--- config.mk ---
export PLATFORM = ihp-sg13g2
export DESIGN_NAME = ppu_oam_dma_sink
export DESIGN_NICKNAME = d
export VERILOG_FILES = /design/src/rtl/ppu_oam_dma_sink.sv
export SDC_FILE = /design/constraint.sdc
export NUM_CORES = 2
export LEC_CHECK = 0
export ABC_AREA = 1
export BUFFER_PORTS_ARGS = -buffer_cell sg13g2_buf_2
export CORE_MARGIN = 20
export CORE_UTILIZATION = 40
export DETAILED_ROUTE_END_ITERATION = 6
export PLACE_DENSITY = 0.66
export SLEW_MARGIN = 20
export SYNTH_ARGS = -nofsm -noshare
export SYNTH_HDL_FRONTEND = slang
export SYNTH_SLANG_ARGS = --single-unit
--- constraint.sdc ---
create_clock -name CLK -period 4.4 [get_ports CLK]
set_clock_uncertainty 0.1 [all_clocks]
set_input_delay 0.66 -clock CLK [delete_from_list [all_inputs] [get_ports CLK]]
set_output_delay 0.66 -clock CLK [all_outputs]
set_load 0.005 [all_outputs]
--- src/rtl/ppu_oam_dma_sink.sv ---
// Receiving end of the PPU OAM port: captures $2003/$2004 bus writes (CPU or sprite DMA),
// commits them into a 256-byte OAM on the WR falling edge and tracks OAMADDR / burst progress.
module ppu_oam_dma_sink #(
    parameter logic [15:0] REG_BASE  = 16'h2000,
    parameter logic [15:0] WIN_MASK  = 16'hE000,
    parameter int          BURST_LEN = 256
) (
    input  logic        CLK,
    input  logic        RES,
    input  logic        PHI1,
    input  logic [15:0] Addr,
    input  logic        SPR_PPU,
    input  logic        WR,
    input  logic        RD,
    input  logic [7:0]  DB_in,
    output logic [7:0]  DB_out,
    output logic        DB_oe,
    output logic [7:0]  OAMADDR,
    output logic [8:0]  WrCount,
    output logic [7:0]  LastData,
    output logic        BurstDone,
    output logic        WrPulse
);

    localparam logic [2:0] IDX_OAMADDR = 3'd3;
    localparam logic [2:0] IDX_OAMDATA = 3'd4;
    localparam logic [8:0] CNT_MAX     = 9'd511;
    localparam logic [8:0] BURST_CNT   = 9'(BURST_LEN);

    // ---------------- address decode ----------------
    logic       sel;
    logic [2:0] reg_idx;

    assign sel     = SPR_PPU | ((Addr & WIN_MASK) == REG_BASE);
    assign reg_idx = SPR_PPU ? IDX_OAMDATA : Addr[2:0];

    // ---------------- state ----------------
    logic [7:0] mem_q [0:255];

    logic       wr_q;
    logic       block_q;
    logic       hold_valid_q;
    logic [2:0] hold_idx_q;
    logic [7:0] hold_data_q;

    logic [7:0] oamaddr_q,   oamaddr_d;
    logic [8:0] wrcount_q,   wrcount_d;
    logic [7:0] lastdata_q,  lastdata_d;
    logic       wrpulse_q,   wrpulse_d;
    logic       burstdone_q, burstdone_d;

    logic capture_en;
    logic wr_fall;
    logic commit;
    logic commit_addr;
    logic commit_data;
    logic mem_we;

    // block_q keeps a strobe that straddled reset from ever being captured
    assign capture_en  = WR & sel & ~PHI1 & ~block_q;
    assign wr_fall     = wr_q & ~WR;
    assign commit      = wr_fall & hold_valid_q;
    assign commit_addr = commit & (hold_idx_q == IDX_OAMADDR);
    assign commit_data = commit & (hold_idx_q == IDX_OAMDATA);

    // ---------------- capture / edge detect ----------------
    always_ff @(posedge CLK) begin
        if (RES) begin
            wr_q         <= 1'b0;
            block_q      <= 1'b1;
            hold_valid_q <= 1'b0;
            hold_idx_q   <= 3'd0;
            hold_data_q  <= 8'd0;
        end else begin
            wr_q <= WR;
            if (!WR) begin
                block_q <= 1'b0;
            end
            if (capture_en) begin
                hold_valid_q <= 1'b1;
                hold_idx_q   <= reg_idx;
                hold_data_q  <= DB_in;
            end else if (wr_fall) begin
                hold_valid_q <= 1'b0;
            end
        end
    end

    // ---------------- commit next-state ----------------
    always_comb begin
        oamaddr_d   = oamaddr_q;
        wrcount_d   = wrcount_q;
        lastdata_d  = lastdata_q;
        wrpulse_d   = 1'b0;
        burstdone_d = 1'b0;
        mem_we      = 1'b0;

        if (commit_addr) begin
            oamaddr_d = hold_data_q;
            wrcount_d = 9'd0;
            wrpulse_d = 1'b1;
        end else if (commit_data) begin
            mem_we     = ~RES;
            lastdata_d = hold_data_q;
            oamaddr_d  = oamaddr_q + 8'd1;
            wrpulse_d  = 1'b1;
            if (wrcount_q != CNT_MAX) begin
                wrcount_d   = wrcount_q + 9'd1;
                // only a real increment can land on the burst length, so saturation never repulses
                burstdone_d = ((wrcount_q + 9'd1) == BURST_CNT);
            end
        end
    end

    always_ff @(posedge CLK) begin
        if (RES) begin
            oamaddr_q   <= 8'd0;
            wrcount_q   <= 9'd0;
            lastdata_q  <= 8'd0;
            wrpulse_q   <= 1'b0;
            burstdone_q <= 1'b0;
        end else begin
            oamaddr_q   <= oamaddr_d;
            wrcount_q   <= wrcount_d;
            lastdata_q  <= lastdata_d;
            wrpulse_q   <= wrpulse_d;
            burstdone_q <= burstdone_d;
        end
    end

    // OAM contents are deliberately left out of reset
    always_ff @(posedge CLK) begin
        if (mem_we) begin
            mem_q[oamaddr_q] <= hold_data_q;
        end
    end

    // ---------------- outputs ----------------
    assign DB_out    = mem_q[oamaddr_q];
    assign DB_oe     = RD & sel & ~PHI1 & (reg_idx == IDX_OAMDATA);
    assign OAMADDR   = oamaddr_q;
    assign WrCount   = wrcount_q;
    assign LastData  = lastdata_q;
    assign BurstDone = burstdone_q;
    assign WrPulse   = wrpulse_q;

endmodule

==> results.py <==
metrics = {
    "run_status": {
        "outcome": "finished, violations left",
        "violations": "fanout limit",
    },
    "timing": {
        "drv_fanout": 1,
        "fin_crit_sh_pct": 90.79,
        "relSlewSlack_pct": 46.11,
        "clock.fmax_mhz": 250.3,
        "fin_tns_setup_ns": 0,
        "setup_violations": 0,
        "final_hold_viol_count": 0,
        "worst_pin_slew_ns": 1.351,
        "maxSlewViolCount": 0,
        "period_needed_ns": 3.995,
        "grt_setup_unrepaired": "no",
    },
    "clock_tree": {
        "cts_tree": "built",
        "clockBufferDepth": 4,
        "numCtsBuffers": 344,
        "clockRootBuffer": "buf_16",
        "holdBufCountCts": 0,
        "path_clk_slew_ns": 0.02,
        "cts_htree_levels": 6,
        "clock_latency_ns": 0.46,
        "clock-sinks": 2097,
        "postCtsSetupRepairBufs": 0,
    },
    "floorplanning": {
        "tapCellCount": 0,
        "io_pins": 66,
        "fp.dieW_microns": 748.6,
        "initial_core_util_pct": 40.35,
        "die_y_microns": 748.6,
        "dieArea_sq_um": 560400,
        "num_rows": 186,
        "coreArea_sq_um": 497800,
    },
    "placed_design": {
        "numPortBuffers": 55,
        "place_congestion": 0.4833,
        "hpwlAfterDp_microns": 324600,
        "place_inst": 14910,
    },
    "detailed_routing": {
        "drtIter0Drc": 4672,
        "dr.pass1.iters": 5,
        "wirelength_microns": 431500,
        "drtAntennaViolNets": 0,
        "wl_per_cell_microns": 28.24,
        "wl_metal4_microns": 17560,
        "routed_via_density": 5.773,
        "routed-via-count": 88220,
        "drt-metal2-wl_microns": 212400,
        "wl_metal3_microns": 201000,
        "drcViolationCount": 0,
    },
    "hold_path": {
        "holdPathStages": 2,
        "hp-class": "reg -> reg",
        "hp-start": "mem_q[127][2]",
        "holdPathEnd": "mem_q[127][2]",
    },
    "yosys": {
        "synth_top_area_share_pct": 51.15,
        "syn_inst": 12400,
        "avgSynthCellArea_sq_um": 16.20,
        "synth_top_cells_by_area": "dfrbpq_1, o21ai_1, nand2_1",
        "ys_ff_latch": 2097,
        "syn_area_sq_um": 200800,
        "yosys.area.top_type": "dfrbpq_1",
        "yosysSeqAreaShare_pct": 51.15,
        "synth.distinct_cells": 30,
        "synth_warnings": 1,
    },
    "layout": {
        "syn_to_final_growth_pct": 11.03,
        "diodes": 0,
        "nFillCells": 29880,
        "final_cell_mix": "nand2_1, o21ai_1, tiehi",
        "drive_gt1_share_pct": 5.072,
        "final_common_cell": "nand2_1",
        "multi_input_area_sq_um": 72370,
        "final-seq-area_sq_um": 102700,
        "instances_no_fill": 15280,
        "nets": 15290,
    },
    "global_routing": {
        "grt_pass1_vias": 87580,
        "grt_pass1_wl_microns": 639100,
        "globalRoutemetal3Util_pct": 16.50,
        "grt_max_degree": 17,
        "grtUsagemetal2_pct": 22.20,
        "antenna_found_initial": 5,
        "grt_usage_pct": 9.619,
        "busiest_layer": "Metal2",
        "overflow": 0,
        "use_metal4_pct": 0.2124,
    },
    "critical_path": {
        "r2r-start": "OAMADDR[0]",
        "required_ns": 3.64,
        "arrival_ns": 3.23,
        "ff2ff_path_depth": 11,
        "rrSetupSlack_ns": 1.60,
        "critPathLaunchType": "register",
        "crit_fanout": 8,
        "path_class": "reg -> out",
        "r2r-end": "mem_q[127][6]",
        "endpoint_kind": "primary output",
    },
    "power_and_ir_drop": {
        "ir_worst_vdd_mv": 10.41,
        "power_density_nw_per_um2": 199.5,
        "power_leakage_nw": 18210,
    },
    "job": {
        "cap_violations": 0,
    },
}
## metrics by stage
stage	setup WS, ns	util (%)	hold slack (ns)	instance area (sq um)	total power, mW
2_1_floorplan	2.475	-	0.1640	216000	26.33
3_3_place_gp	0.3510	41.45	0.1743	206300	26.45
3_5_place_dp	0.3244	41.45	0.1784	206300	26.45
4_1_cts	0.08527	44.79	0.09360	223000	44.48
5_1_grt	0.001660	44.80	0.08789	223000	45.28
6_report	0.4053	44.80	0.1821	223000	44.48
## layer usage
metal   part of all wire, %  up-vias
Metal1                    -    45810
Metal2                   49    40350
Metal3                   47     2022
Metal4                  4.1       29
Metal5                 0.12        -
## kinds of logic (layout without fill, tap and decap cells)
kind of cell / Yosys count / after routing / share of synthesized area [%]
other cells: 1 / 2097 / 0.003614
simple gates: 5740 / 5740 / 23.58
flops: 2097 / 2097 / 51.15
buf+inv: 1810 / 2596 / 12.82
xor+xnor: 2 / 2 / 0.01445
compound gates: 2748 / 2748 / 12.43
## Yosys cell counts
cell type and number:
nor4_1 1, nand2_1 2897, nand2b_1 718, nor2b_1 14, inv_4 3, nor2_1 351, and3_1 1, a221oi_1 3
nand3b_1 210, a21o_1 5, nand4_1 2, buf_1 282, inv_1 498, xnor2_1 2, nor3_1 68, tiehi 1
dfrbpq_1 2097, nand3_1 1263, a22oi_1 4, buf_2 181, a21oi_1 407, nor2_2 19, buf_8 314, and4_1 1
buf_16 136, nand2_2 194, nor4_2 1, inv_2 2, o21ai_1 2329, buf_4 394
## registers in the layout, summed over array words and instances (netlist names), named ones only
register	flops
mem_q	2048
WrCount	9
LastData	8
OAMADDR	8
hold_data_q	8
hold_idx_q	3
BurstDone	1
WrPulse	1
block_q	1
hold_valid_q	1
wr_q	1
## layout make-up
type                       count  share of cell area (%)
clock inverter                 1                0.002441
tie                         2097                   6.825
multi-input combinational   8490                   32.46
timing repair buffer        1726                   5.959
clock buffer                 366                   7.445
inverter                     503                   1.238
sequential                  2097                   46.07
## power by group
group	switching (mW)	internal, mW
Clock	6.09	12.1
Combinational	0.395	0.0377
Sequential	0.00155	25.8
Total	6.49	38.0
## worst max-delay path by stage
stage               startpoint         to  slack (ns)
CTS                   register  DB_out[1]        0.09
finish                register  DB_out[4]        0.41
detailed placement    register  DB_out[1]        0.32
global placement      register  DB_out[1]        0.35
global route          register  DB_out[1]       0.002
floorplan             register  DB_out[1]        2.48
## critical path, cell delays in order (launching register included)
cell and delay [ns]:
dfrbpq_1 0.36, inv_1 0.39, buf_8 0.19, buf_1 0.23, buf_1 0.24, nand3_1 0.12
nand3_1 0.11, nand3_1 0.20, nand2_1 0.10, nand2_1 0.23, nand2_1 0.08, nand2_1 0.06
nand3_1 0.06, nand2_1 0.24, buf_2 0.15
## what timing repair did
item | 4_1_cts | 5_1_grt
pin swaps | 0 | 1
gates resized for setup | 5 | 6
endpoints found under the setup margin | 8 | 5
hold endpoints to repair | 0 | 0
Note: power is estimated with default switching activity, not from simulation.
